<file path="src/rtl/rr_arbiter_8_pkg.sv">
// Shared types and the rotating-priority pick used by the 8-way round-robin arbiter.
package arb_pkg;

    localparam int N_REQ = 8;
    localparam int IDX_W = 3;

    typedef enum logic {IDLE, BUSY} arb_state_t;

    // Scan (last+1) upward with wrap; returns last when nothing is requesting.
    function automatic logic [IDX_W-1:0] rr_pick(input logic [N_REQ-1:0] req,
                                                 input logic [IDX_W-1:0] last);
        logic [IDX_W-1:0] pick;
        logic [IDX_W-1:0] cand;
        logic             found;
        pick  = last;
        found = 1'b0;
        for (int k = 1; k <= N_REQ; k++) begin
            cand = last + IDX_W'(k);
            if (!found && req[cand]) begin
                pick  = cand;
                found = 1'b1;
            end
        end
        return pick;
    endfunction

endpackage

</file>
<file path="src/rtl/rr_arbiter_8_decoder.sv">
// 3-to-8 one-hot decoder with enable; output is all zero when disabled.
module decoder_3_to_8 (
    input  logic       ena,
    input  logic [2:0] in,
    output logic [7:0] out
);

    always_comb begin
        out = 8'h00;
        if (ena) out[in] = 1'b1;
    end

endmodule

</file>
<file path="src/rtl/rr_arbiter_8.sv">
// Round-robin arbiter for 8 requesters; holds each grant until done, request drop
// or MAX_HOLD cycles, always leaving one idle cycle between grants.
module rr_arbiter_8
    import arb_pkg::*;
#(
    parameter int MAX_HOLD = 16
) (
    input  logic             clk,
    input  logic             rst,
    input  logic             ena,
    input  logic [N_REQ-1:0] req,
    input  logic             done,
    output logic [N_REQ-1:0] gnt,
    output logic [IDX_W-1:0] gnt_idx,
    output logic             gnt_valid,
    output logic             timeout
);

    localparam int HOLD_W = $clog2(MAX_HOLD);

    arb_state_t        state;
    logic [IDX_W-1:0]  last;
    logic [HOLD_W-1:0] hold_cnt;

    logic              hold_limit;
    logic              release_now;
    logic              forced;
    logic [IDX_W-1:0]  next_idx;

    always_comb begin
        hold_limit  = (hold_cnt == HOLD_W'(MAX_HOLD - 1));
        release_now = done || !req[gnt_idx] || hold_limit;
        // A pulse only when the limit alone ends the grant.
        forced      = hold_limit && !done && req[gnt_idx];
        next_idx    = rr_pick(req, last);
    end

    always_ff @(posedge clk or negedge rst) begin
        if (!rst) begin
            state    <= IDLE;
            gnt_idx  <= '0;
            last     <= IDX_W'(N_REQ - 1);
            hold_cnt <= '0;
            timeout  <= 1'b0;
        end else begin
            case (state)
                IDLE: begin
                    timeout <= 1'b0;
                    if (ena && |req) begin
                        gnt_idx  <= next_idx;
                        hold_cnt <= '0;
                        state    <= BUSY;
                    end
                end
                BUSY: begin
                    if (release_now) begin
                        last     <= gnt_idx;
                        hold_cnt <= '0;
                        timeout  <= forced;
                        state    <= IDLE;
                    end else begin
                        hold_cnt <= hold_cnt + HOLD_W'(1);
                        timeout  <= 1'b0;
                    end
                end
                default: state <= IDLE;
            endcase
        end
    end

    assign gnt_valid = (state == BUSY);

    decoder_3_to_8 u_dec (
        .ena (gnt_valid),
        .in  (gnt_idx),
        .out (gnt)
    );

endmodule

</file>
<file path="config.mk">
export PLATFORM = ihp-sg13g2
export DESIGN_NAME = rr_arbiter_8
export DESIGN_NICKNAME = d
export VERILOG_FILES = /design/src/rtl/rr_arbiter_8_pkg.sv /design/src/rtl/rr_arbiter_8_decoder.sv /design/src/rtl/rr_arbiter_8.sv
export SDC_FILE = /design/constraint.sdc
export NUM_CORES = 1
export LEC_CHECK = 0
export ABC_AREA = 1
export BUFFER_PORTS_ARGS = -buffer_cell sg13g2_buf_4
export CORE_MARGIN = 25
export CORE_UTILIZATION = 55
export DETAILED_ROUTE_END_ITERATION = 8
export PLACE_DENSITY = 0.81
export SLEW_MARGIN = 20
export SYNTH_ARGS = -nofsm -noshare
export SYNTH_HDL_FRONTEND = slang
export SYNTH_SLANG_ARGS = --single-unit
</file>
<file path="constraint.sdc">
create_clock -name clk -period 1.75 [get_ports clk]
set_input_delay 0.175 -clock clk [delete_from_list [all_inputs] [get_ports clk]]
set_output_delay 0.175 -clock clk [all_outputs]
set_load 0.005 [all_outputs]
</file>
==> results_dict.tcl, run 1 <==
set metrics [dict create \
    outcome "complete, no violations" \
    critical-path-slowest-cell "sg13g2_dfrbpq_2" \
    postLayoutSetupSlackWorst_ns 0.1459 \
    post_drt_via_cell_ratio 5.585 \
    clock_tree_from_tritoncts "built" \
    timing_worst_slew_pin_value_ns 0.2334 \
    grt_overflow 0 \
    cp.required_ns 1.80 \
    setup_violations 0 \
    antenna_cells_inserted 0 \
    fp.dieArea_um2 13780 \
    clk_root_buffer_cell "sg13g2_buf_2" \
    worst_hold_path_type "input port to asynchronous set/reset pin" \
    synth.avg_cell_area_um2 10.91 \
    timing.fmax_ghz 0.6234 \
    post-place-ws_ns 0.1353 \
    max_fanout_violation_count 0 \
    worst_path_clk_slew_ns 0.07 \
    floorplan.tapcells 0 \
    routed_wirelength_mm 5.131 \
    timing.setup.critical_path_class "flop to flop" \
    slew_headroom_pct 90.69 \
    cpLargestDelayFamily "simple AND/OR/NAND/NOR gates" \
    setup.reg_to_reg.worst_slack_ns 0.15 \
    gr-usage-all-layers_pct 5.215 \
    worstSetupStartpointType "flop" \
    critical_path.n_buffers_inverters 2 \
    critical_path.endpoint "gnt_idx[1]$_DFFE_PN0P_" \
    worst_setup_path_startpoint "last[0]$_DFFE_PN1P_" \
    timing.critical_path.fanout_max 7 \
    hold_viol 0 \
    syn_nets 241 \
    synth.yosys.warnings 1 \
    synthesis.area_um2 2498 \
    period_share_pct 91.66 \
    routedWlPerCell_um 19.36 \
    drc 0 \
    hold_buffers 0 \
    insertion_delay_ns 0.17 \
    grt_max_degree 9 \
    dp_hpwl_mm 4.257 \
    yosysSeqAreaShare_pct 23.53 \
    cpPeakStageDelay_ns 0.26 \
    count_of_h_tree_levels_built_during_cts 1 \
    synth.ff_latch_count 12 \
    die-width_um 117.4 \
    critical_path_cell_count 15 \
    core_um2 4287 \
    grt_pass1_vias 1481 \
    drt_first_iter_violations 100 \
    worst-endpoint-arrival_ns 1.65 \
    start_util_pct 58.27 \
    cell_row_count 17 \
    finalNetCount 279 \
    remaining_antenna_violation_count_after_routing 0 \
    clock_sink_count 12 \
    final_max_slew_viol_count 0 \
    die_h_um 117.4 \
    worst_r2r_endpoint "gnt_idx[1]$_DFFE_PN0P_" \
    finClkSkew_ns 0.007791 \
    max-cap-violations 0 \
    cp-end-kind "flop" \
    areaGrowthSynthToFinish_pct 13.14 \
    path_cells "buf_4 -> buf_1 -> nand2_1 -> nand3_1 -> nand2_1 -> nor2_1 -> nor2_2 -> nand2_2 -> nor2_2 -> nand3_1 -> nand2_2 -> nand2_2 -> nand3_1 -> nand3_1 -> nand2_1" \
    cts_buffer_depth 2 \
    timing.critical_path.mode_cell "sg13g2_nand3_1" \
    io_buffer_count 24 \
    period_minus_slack_ns 1.604 \
    ff2ff_path_depth 15 \
    antenna_found_initial 0 \
    rr_startpoint "last[0]$_DFFE_PN1P_" \
    count_of_cell_types_in_the_netlist 25 \
    num_vias 1480 \
    synthCells 229 \
    gp_congestion 0.5217 \
    grt_first_pass_wirelength_mm 8.416 \
    final_layout_size_suffix_gt1_share_pct 21.13 \
    cts_made_buffers 3 \
    top_level_ports 25 \
    drt_first_pass_iters 4 \
]
[state kept, by name (all words and copies together), names as in the netlist]
| name | count |
|---|---|
| timeout | 1 |
| last | 3 |
| gnt_idx | 3 |
| gnt_valid | 1 |
| hold_cnt | 4 |
[area by class of cell]
type	count	area, µm²
Inverter	31	183.3
Sequential cell	12	589.7
Multi-Input combinational cell	181	1566
Fill cell	248	1461
Clock buffer	3	27.22
Timing Repair Buffer	38	460.9
[timing repair]
action / in CTS / in global routing
setup buffers: 0 / 5
setup endpoints to repair: 0 / 3
resized for setup: 0 / 1
[cell usage in the layout, fill, tap and decap left out]
cell and instances:
sg13g2_xnor2_1 4, sg13g2_buf_4 25, sg13g2_nor3_1 3, sg13g2_nor2_2 5
sg13g2_dfrbpq_1 11, sg13g2_buf_1 11, sg13g2_o21ai_1 16, sg13g2_nor2b_1 6
sg13g2_a22oi_1 4, sg13g2_xor2_1 1, sg13g2_inv_1 29, sg13g2_inv_8 1
sg13g2_nand2_1 72, sg13g2_nand2_2 16, sg13g2_nand3_1 16, sg13g2_nand2b_1 4
sg13g2_inv_2 1, sg13g2_a21oi_1 9, sg13g2_nor2b_2 1, sg13g2_nor4_1 1
sg13g2_and2_1 1, sg13g2_dfrbpq_2 1, sg13g2_a21oi_2 1, sg13g2_or2_1 1
sg13g2_nand4_1 2, sg13g2_buf_2 5, sg13g2_nor2_1 18
[per-layer routing]
layer	vias up	routed length, µm	track usage [%]
Metal4	0	137	0
Metal5	-	0	0
Metal2	653	2407	11.95
Metal3	31	2586	9.185
Metal1	796	-	-
[cell usage after synthesis]
cell type | number | area share (%)
sg13g2_nand4_1 | 2 | 0.87
sg13g2_a21oi_1 | 9 | 3.3
sg13g2_a22oi_1 | 4 | 1.7
sg13g2_nand2_1 | 72 | 21
sg13g2_inv_2 | 1 | 0.29
sg13g2_nand2b_1 | 4 | 1.5
sg13g2_buf_8 | 3 | 2.8
sg13g2_nor3_1 | 3 | 1.1
sg13g2_nor2b_2 | 1 | 0.51
sg13g2_xnor2_1 | 4 | 2.3
sg13g2_buf_16 | 2 | 3.6
sg13g2_nor2b_1 | 6 | 2.2
sg13g2_or2_1 | 1 | 0.36
sg13g2_nor2_1 | 18 | 5.2
sg13g2_inv_8 | 1 | 0.73
sg13g2_inv_1 | 29 | 6.3
sg13g2_nand2_2 | 16 | 7.0
sg13g2_nor4_1 | 1 | 0.44
sg13g2_and2_1 | 1 | 0.36
sg13g2_a21oi_2 | 1 | 0.58
sg13g2_o21ai_1 | 16 | 5.8
sg13g2_nand3_1 | 16 | 5.8
sg13g2_xor2_1 | 1 | 0.58
sg13g2_nor2_2 | 5 | 2.2
sg13g2_dfrbpq_1 | 12 | 24
[cell families (layout without fill, tap and decap cells)]
logic type             count (synthesis)  in the layout  synth area share (%)
buffers and inverters                 36             72                 13.80
AO/OA/AOI/OAI                         30             30                 11.40
flip-flops                            12             12                 23.53
AND/OR/NAND/NOR                      146            146                 48.37
XOR/XNOR                               5              5                 2.905
[worst min-delay path by stage]
stage                             from                       to
3_3_place_gp   hold_cnt[3]$_DFFE_PN0P_        timeout$_DFF_PN0_
2_1_floorplan                      rst   gnt_idx[0]$_DFFE_PN0P_
3_5_place_dp   hold_cnt[2]$_DFFE_PN0P_  hold_cnt[2]$_DFFE_PN0P_
6_report                           rst        timeout$_DFF_PN0_
4_1_cts                            rst        timeout$_DFF_PN0_
5_1_grt                            rst        timeout$_DFF_PN0_
[metrics by stage]
stage	area [µm²]	setup TNS [ns]	cells	util [%]	hold WS (ns)
after global placement	2752	0	257	64.20	0.3072
after detailed placement	2752	0	257	64.20	0.3146
after CTS	2780	0	260	64.83	0.1927
after floorplan	2498	0	229	-	0.2720
after global routing	2827	-0.01550	265	65.93	0.1809
final	2827	0	265	65.93	0.1896
Power of run 1 is not shown: default switching activity piles up to over one toggle a cycle in this logic, so the estimate is an artifact.
==> inputs of run 2 (changes only) <==
CTS_BUF_LIST = sg13g2_buf_4   (was unset)
==> results_dict.tcl, run 2 (synthesized netlist as in run 1, its figures left out) <==
set metrics [dict create \
    outcome "complete, no violations" \
    clock_sink_count 12 \
    grt_setup_unrepaired "false" \
    cpLargestDelayFamily "simple AND/OR/NAND/NOR gates" \
    hold_buffers 0 \
    setup_violations 0 \
    fp.dieArea_um2 13780 \
    worst_hold_path_type "input port to asynchronous set/reset pin" \
    slew_headroom_pct 90.76 \
    worst_setup_path_startpoint "last[0]$_DFFE_PN1P_" \
    timing_worst_slew_pin_value_ns 0.2316 \
    areaGrowthSynthToFinish_pct 12.35 \
    max-cap-violations 0 \
    clk_root_buffer_cell "sg13g2_buf_4" \
    worst-endpoint-arrival_ns 1.59 \
    cell_row_count 17 \
    rr_startpoint "last[0]$_DFFE_PN1P_" \
    grt_overflow 0 \
    layoutNonFillerInstCount 261 \
    drc 0 \
    post_drt_via_cell_ratio 5.640 \
    top_level_ports 25 \
    die_h_um 117.4 \
    grt_pass1_vias 1473 \
    global_route.usage.metal2_pct 11.58 \
    gp_congestion 0.5217 \
    cp.required_ns 1.80 \
    gr-usage-all-layers_pct 5.105 \
    final_max_slew_viol_count 0 \
    critical-path-slowest-cell "sg13g2_dfrbpq_2" \
    core_um2 4287 \
    grt_max_degree 9 \
    grt_first_pass_wirelength_mm 8.330 \
    finClkSkew_ns 0.004647 \
    largest_register_ff_count 4 \
    path_cells "inv_8 -> buf_1 -> nand2_2 -> nand3_1 -> nand2_1 -> nor2_1 -> nor2_2 -> nand2_2 -> nor2_2 -> nand3_1 -> nand2_2 -> nand2_2 -> nand3_1 -> nand3_1 -> nand2_1" \
    count_of_h_tree_levels_built_during_cts 1 \
    timing.setup.critical_path_class "flop to flop" \
    antenna_found_initial 0 \
    num-fill-cells 254 \
    metal3_track_usage_gr_pct 9.082 \
    hold_viol 0 \
    routedWlPerCell_um 19.19 \
    cp-end-kind "flop" \
    largestRegisters "hold_cnt (4), gnt_idx (3), last (3)" \
    dp_hpwl_mm 4.257 \
    floorplan.tapcells 0 \
    drt_first_pass_iters 4 \
    totalNegativeSetupSlack_ns 0 \
    layout.cells.most_common_list "72 x sg13g2_nand2_1, 29 x sg13g2_inv_1, 27 x sg13g2_buf_4" \
    hold-worst-slack_ns 0.1930 \
    clock_tree_from_tritoncts "built" \
    cts_buffer_depth 2 \
    worstSetupStartpointType "flop" \
    grt-busiest-layer "Metal2" \
    max_fanout_violation_count 0 \
    layout_commonest_cell "sg13g2_nand2_1" \
    die-width_um 117.4 \
    insertion_delay_ns 0.17 \
    finalCoreUtilization_pct 65.47 \
    finalNetCount 275 \
    routed_wirelength_mm 5.008 \
    sequential_cell_area_um2 589.7 \
    start_util_pct 58.27 \
    cts_made_buffers 3 \
    io_buffer_count 24 \
    antenna_cells_inserted 0 \
    worst_path_clk_slew_ns 0.05 \
    cpPeakStageDelay_ns 0.27 \
    timing.critical_path.fanout_max 8 \
    period_share_pct 87.78 \
    drt_first_iter_violations 86 \
    period_minus_slack_ns 1.536 \
    global_route.usage.metal4_pct 0 \
    dpl.cell_count 257 \
    timing.fmax_ghz 0.6510 \
    reg_with_most_ffs "hold_cnt" \
    remaining_antenna_violation_count_after_routing 0 \
    area_of_the_multi_input_gates_um2 1566 \
    critical_path.n_buffers_inverters 2 \
    num_vias 1472 \
    final_layout_size_suffix_gt1_share_pct 21.07 \
]
[run 2: path summary, 6_finish.rpt]
check,slack [ns],depth (start not counted),end
hold reg to reg,0.32,2,hold_cnt[1]$_DFFE_PN0P_
setup reg to reg,0.21,15,gnt_idx[1]$_DFFE_PN0P_
hold / removal,0.19,1,timeout$_DFF_PN0_
setup / recovery,0.21,15,gnt_idx[1]$_DFFE_PN0P_
min in group clk,0.24,4,timeout$_DFF_PN0_
max in group asynchronous,1.26,2,gnt_idx[0]$_DFFE_PN0P_
[run 2: metrics by stage]
| stage | area, µm² | worst slack (ns) |
|---|---|---|
| floorplan | 2498 | 0.3901 |
| global placement | 2752 | 0.1841 |
| detailed placement | 2752 | 0.1353 |
| CTS | 2796 | 0.1293 |
| global route | 2807 | 0.004417 |
| finish | 2807 | 0.2139 |
[run 2: layout make-up]
cell class                      instances  area share [%]
Clock buffer                            3           1.551
Inverter                               31           6.529
Multi-Input combinational cell        181           55.79
Sequential cell                        12           21.01
Timing Repair Buffer                   34           15.13
[run 2: timing repair]
action | in CTS | in global routing
setup endpoints to repair | 0 | 3
setup buffers | 0 | 1
resized for setup | 0 | 1
[run 2: worst register-to-register path, stage by stage, from the launching register on]
cell and delay [ns]:
sg13g2_dfrbpq_2 0.27, sg13g2_inv_8 0.05, sg13g2_buf_1 0.12, sg13g2_nand2_2 0.05
sg13g2_nand3_1 0.10, sg13g2_nand2_1 0.06, sg13g2_nor2_1 0.06, sg13g2_nor2_2 0.10
sg13g2_nand2_2 0.07, sg13g2_nor2_2 0.07, sg13g2_nand3_1 0.17, sg13g2_nand2_2 0.06
sg13g2_nand2_2 0.06, sg13g2_nand3_1 0.04, sg13g2_nand3_1 0.08, sg13g2_nand2_1 0.04
[run 2: routing by layer]
metal | wire [µm] | part of all wire (%)
Metal4 | 92 | 1.8
Metal2 | 2332 | 47
Metal5 | 0 | 0
Metal3 | 2583 | 52
Power of run 2 is left out for the same reason.
==> inputs of run 3 (changes only) <==
ABC_AREA = unset   (was 1)
PLACE_DENSITY = 0.8   (was 0.81)
==> results_dict.tcl, run 3 <==
set metrics [dict create \
    gp_congestion 0.4960 \
    cpPeakStageDelay_ns 0.22 \
    cts_made_buffers 3 \
    dp_hpwl_mm 4.959 \
    synth_top_area_share_pct 20.04 \
    drt_first_pass_iters 4 \
    cell_row_count 18 \
    powerDensity_nw_per_um2 693.0 \
    max_fanout_violation_count 0 \
    cp.required_ns 1.80 \
    clock_tree_from_tritoncts "built" \
    fp.dieArea_um2 15140 \
    cts.repair_timing.setup_buffer_count 0 \
    outcome "complete, no violations" \
    period_share_pct 88.88 \
    cpLargestDelayFamily "buffers and inverters" \
    routedWlPerCell_um 24.51 \
    synth.yosys.warnings 1 \
    grt_first_pass_wirelength_mm 10.24 \
    worst_r2r_endpoint "gnt_idx[2]$_DFFE_PN0P_" \
    netlist_top_cells_area "sg13g2_dfrbpq_1 20%, sg13g2_mux4_1 13%, sg13g2_o21ai_1 9.0%" \
    highest-signal-layer "Metal4" \
    synth.cells.most_frequent "29 x sg13g2_o21ai_1, 25 x sg13g2_nor2_1, 21 x sg13g2_nand2_1" \
    yosysSeqAreaShare_pct 20.04 \
    largest_register_ff_count 4 \
    die-width_um 123.0 \
    num_vias 1612 \
    antenna_found_initial 0 \
    finalNetCount 267 \
    routed_wirelength_mm 6.201 \
    slew_headroom_pct 87.78 \
    clk_root_buffer_cell "sg13g2_buf_4" \
    drc 0 \
    syn_nets 232 \
    final_layout_size_suffix_gt1_share_pct 12.65 \
    p_leak_nw 119.7 \
    ff2ff_path_depth 10 \
    most_common_flop_cell_mapped_by_yosys "sg13g2_dfrbpq_1" \
    worst_path_clk_slew_ns 0.05 \
    synth_top_cell_by_area "sg13g2_dfrbpq_1" \
    top_level_ports 25 \
    insertion_delay_ns 0.17 \
    critical_path.n_buffers_inverters 4 \
    resize_count_post_cts 0 \
    synthesis.area_um2 2934 \
    drt_first_iter_violations 171 \
    synth.avg_cell_area_um2 13.34 \
    grt_max_degree 9 \
    clock_sink_count 12 \
    timing_worst_slew_pin_value_ns 0.3063 \
    grt_overflow 0 \
    setup_violations 0 \
    routedLengthmetal2_mm 3.242 \
    synth.ff_latch_count 12 \
    max-cap-violations 0 \
    num-fill-cells 275 \
    die_h_um 123.0 \
    timing.fmax_ghz 0.6429 \
    wl_metal3_mm 2.735 \
    finClkSkew_ns 0.003398 \
    layout_commonest_cell "sg13g2_o21ai_1" \
    worst-endpoint-arrival_ns 1.60 \
    layout.cells.most_common_list "29 x sg13g2_o21ai_1, 27 x sg13g2_buf_4, 25 x sg13g2_nor2_1" \
    largestRegisters "hold_cnt (4), gnt_idx (3), last (3)" \
    count_of_cell_types_in_the_netlist 30 \
    post-synth-top-count-cell "sg13g2_o21ai_1" \
    reg_with_most_ffs "hold_cnt" \
    floorplan.tapcells 0 \
    antenna_cells_inserted 0 \
    period_minus_slack_ns 1.555 \
    io_buffer_count 24 \
    hold_viol 0 \
    rr_startpoint "last[1]$_DFFE_PN1P_" \
    cts_buffer_depth 2 \
    timing.setup.critical_path_class "flop to flop" \
    hold_buffers 0 \
    synthCells 220 \
    vdd_drop_max_v 0.005263 \
    post_drt_via_cell_ratio 6.372 \
    cp-end-kind "flop" \
    hold-worst-slack_ns 0.1922 \
    worst_hold_path_type "input port to asynchronous set/reset pin" \
    critical-path-slowest-cell "sg13g2_dfrbpq_1" \
    count_of_h_tree_levels_built_during_cts 1 \
    totalNegativeSetupSlack_ns 0 \
    worstSetupStartpointType "flop" \
    remaining_antenna_violation_count_after_routing 0 \
    final_max_slew_viol_count 0 \
    core_um2 4932 \
    gr-usage-all-layers_pct 5.663 \
    setup.reg_to_reg.worst_slack_ns 0.19 \
    start_util_pct 59.49 \
    areaGrowthSynthToFinish_pct 11.38 \
    path_cells "buf_2 -> buf_2 -> buf_1 -> inv_1 -> o21ai_1 -> nor2_1 -> or3_1 -> a22oi_1 -> a21oi_1 -> a21oi_1" \
    route.metal4.wl_um 223 \
    grt_pass1_vias 1720 \
    timing.critical_path.fanout_max 8 \
    grt_setup_unrepaired "false" \
]
[run 3: metrics by stage]
stage / power (mW) / cell area, µm² / util (%) / cells / setup slack [ns]
finish: 2.265 / 3268 / 66.26 / 253 / 0.1946
detailed placement: 2.136 / 3224 / 65.38 / 250 / 0.2227
floorplan: 1.828 / 2934 / - / 220 / 0.5156
CTS: 2.260 / 3268 / 66.26 / 253 / 0.2179
global placement: 2.119 / 3224 / 65.38 / 250 / 0.2436
global route: 2.445 / 3268 / 66.26 / 253 / 0.02163
[run 3: how the worst max path moves through the flow]
stage | endpoint | from | depth (start not counted)
2_1_floorplan | gnt_idx[0]$_DFFE_PN0P_ | last[1]$_DFFE_PN1P_ | 8
3_3_place_gp | gnt_idx[2]$_DFFE_PN0P_ | last[1]$_DFFE_PN1P_ | 10
3_5_place_dp | gnt_idx[2]$_DFFE_PN0P_ | last[1]$_DFFE_PN1P_ | 10
4_1_cts | gnt_idx[2]$_DFFE_PN0P_ | last[1]$_DFFE_PN1P_ | 10
5_1_grt | gnt_idx[2]$_DFFE_PN0P_ | last[1]$_DFFE_PN1P_ | 10
6_report | gnt_idx[2]$_DFFE_PN0P_ | last[1]$_DFFE_PN1P_ | 10
[run 3: area by class of cell]
class	instances	area, µm²	area share, %
Clock buffer	3	43.55	1.333
Inverter	14	76.20	2.332
Multi-Input combinational cell	176	2032	62.19
Sequential cell	12	587.9	17.99
Timing Repair Buffer	48	528.0	16.16
[run 3: per-layer routing]
layer | GRT usage [%] | vias to the layer above
Metal1 | - | 853
Metal2 | 13.93 | 719
Metal4 | 0.08907 | 0
Metal3 | 9.164 | 40
Metal5 | 0 | -
[run 3: where the power goes]
part | switching [mW] | total (mW) | internal [mW]
logic | 0.725 | 1.52 | 0.797
clock network | 0.0599 | 0.123 | 0.0632
registers | 0.111 | 0.619 | 0.508
total | 0.896 | 2.26 | 1.37
[run 3: kinds of logic (layout without fill, tap and decap cells)]
logic type / after synthesis / in the layout / share of synthesized area [%]
compound gates: 54 / 54 / 17.68
buf+inv: 32 / 65 / 10.70
simple gates: 93 / 93 / 27.52
flops: 12 / 12 / 20.04
xor+xnor: 6 / 6 / 2.969
mux: 23 / 23 / 21.09
No activity file was read; power rests on OpenSTA's default activity.
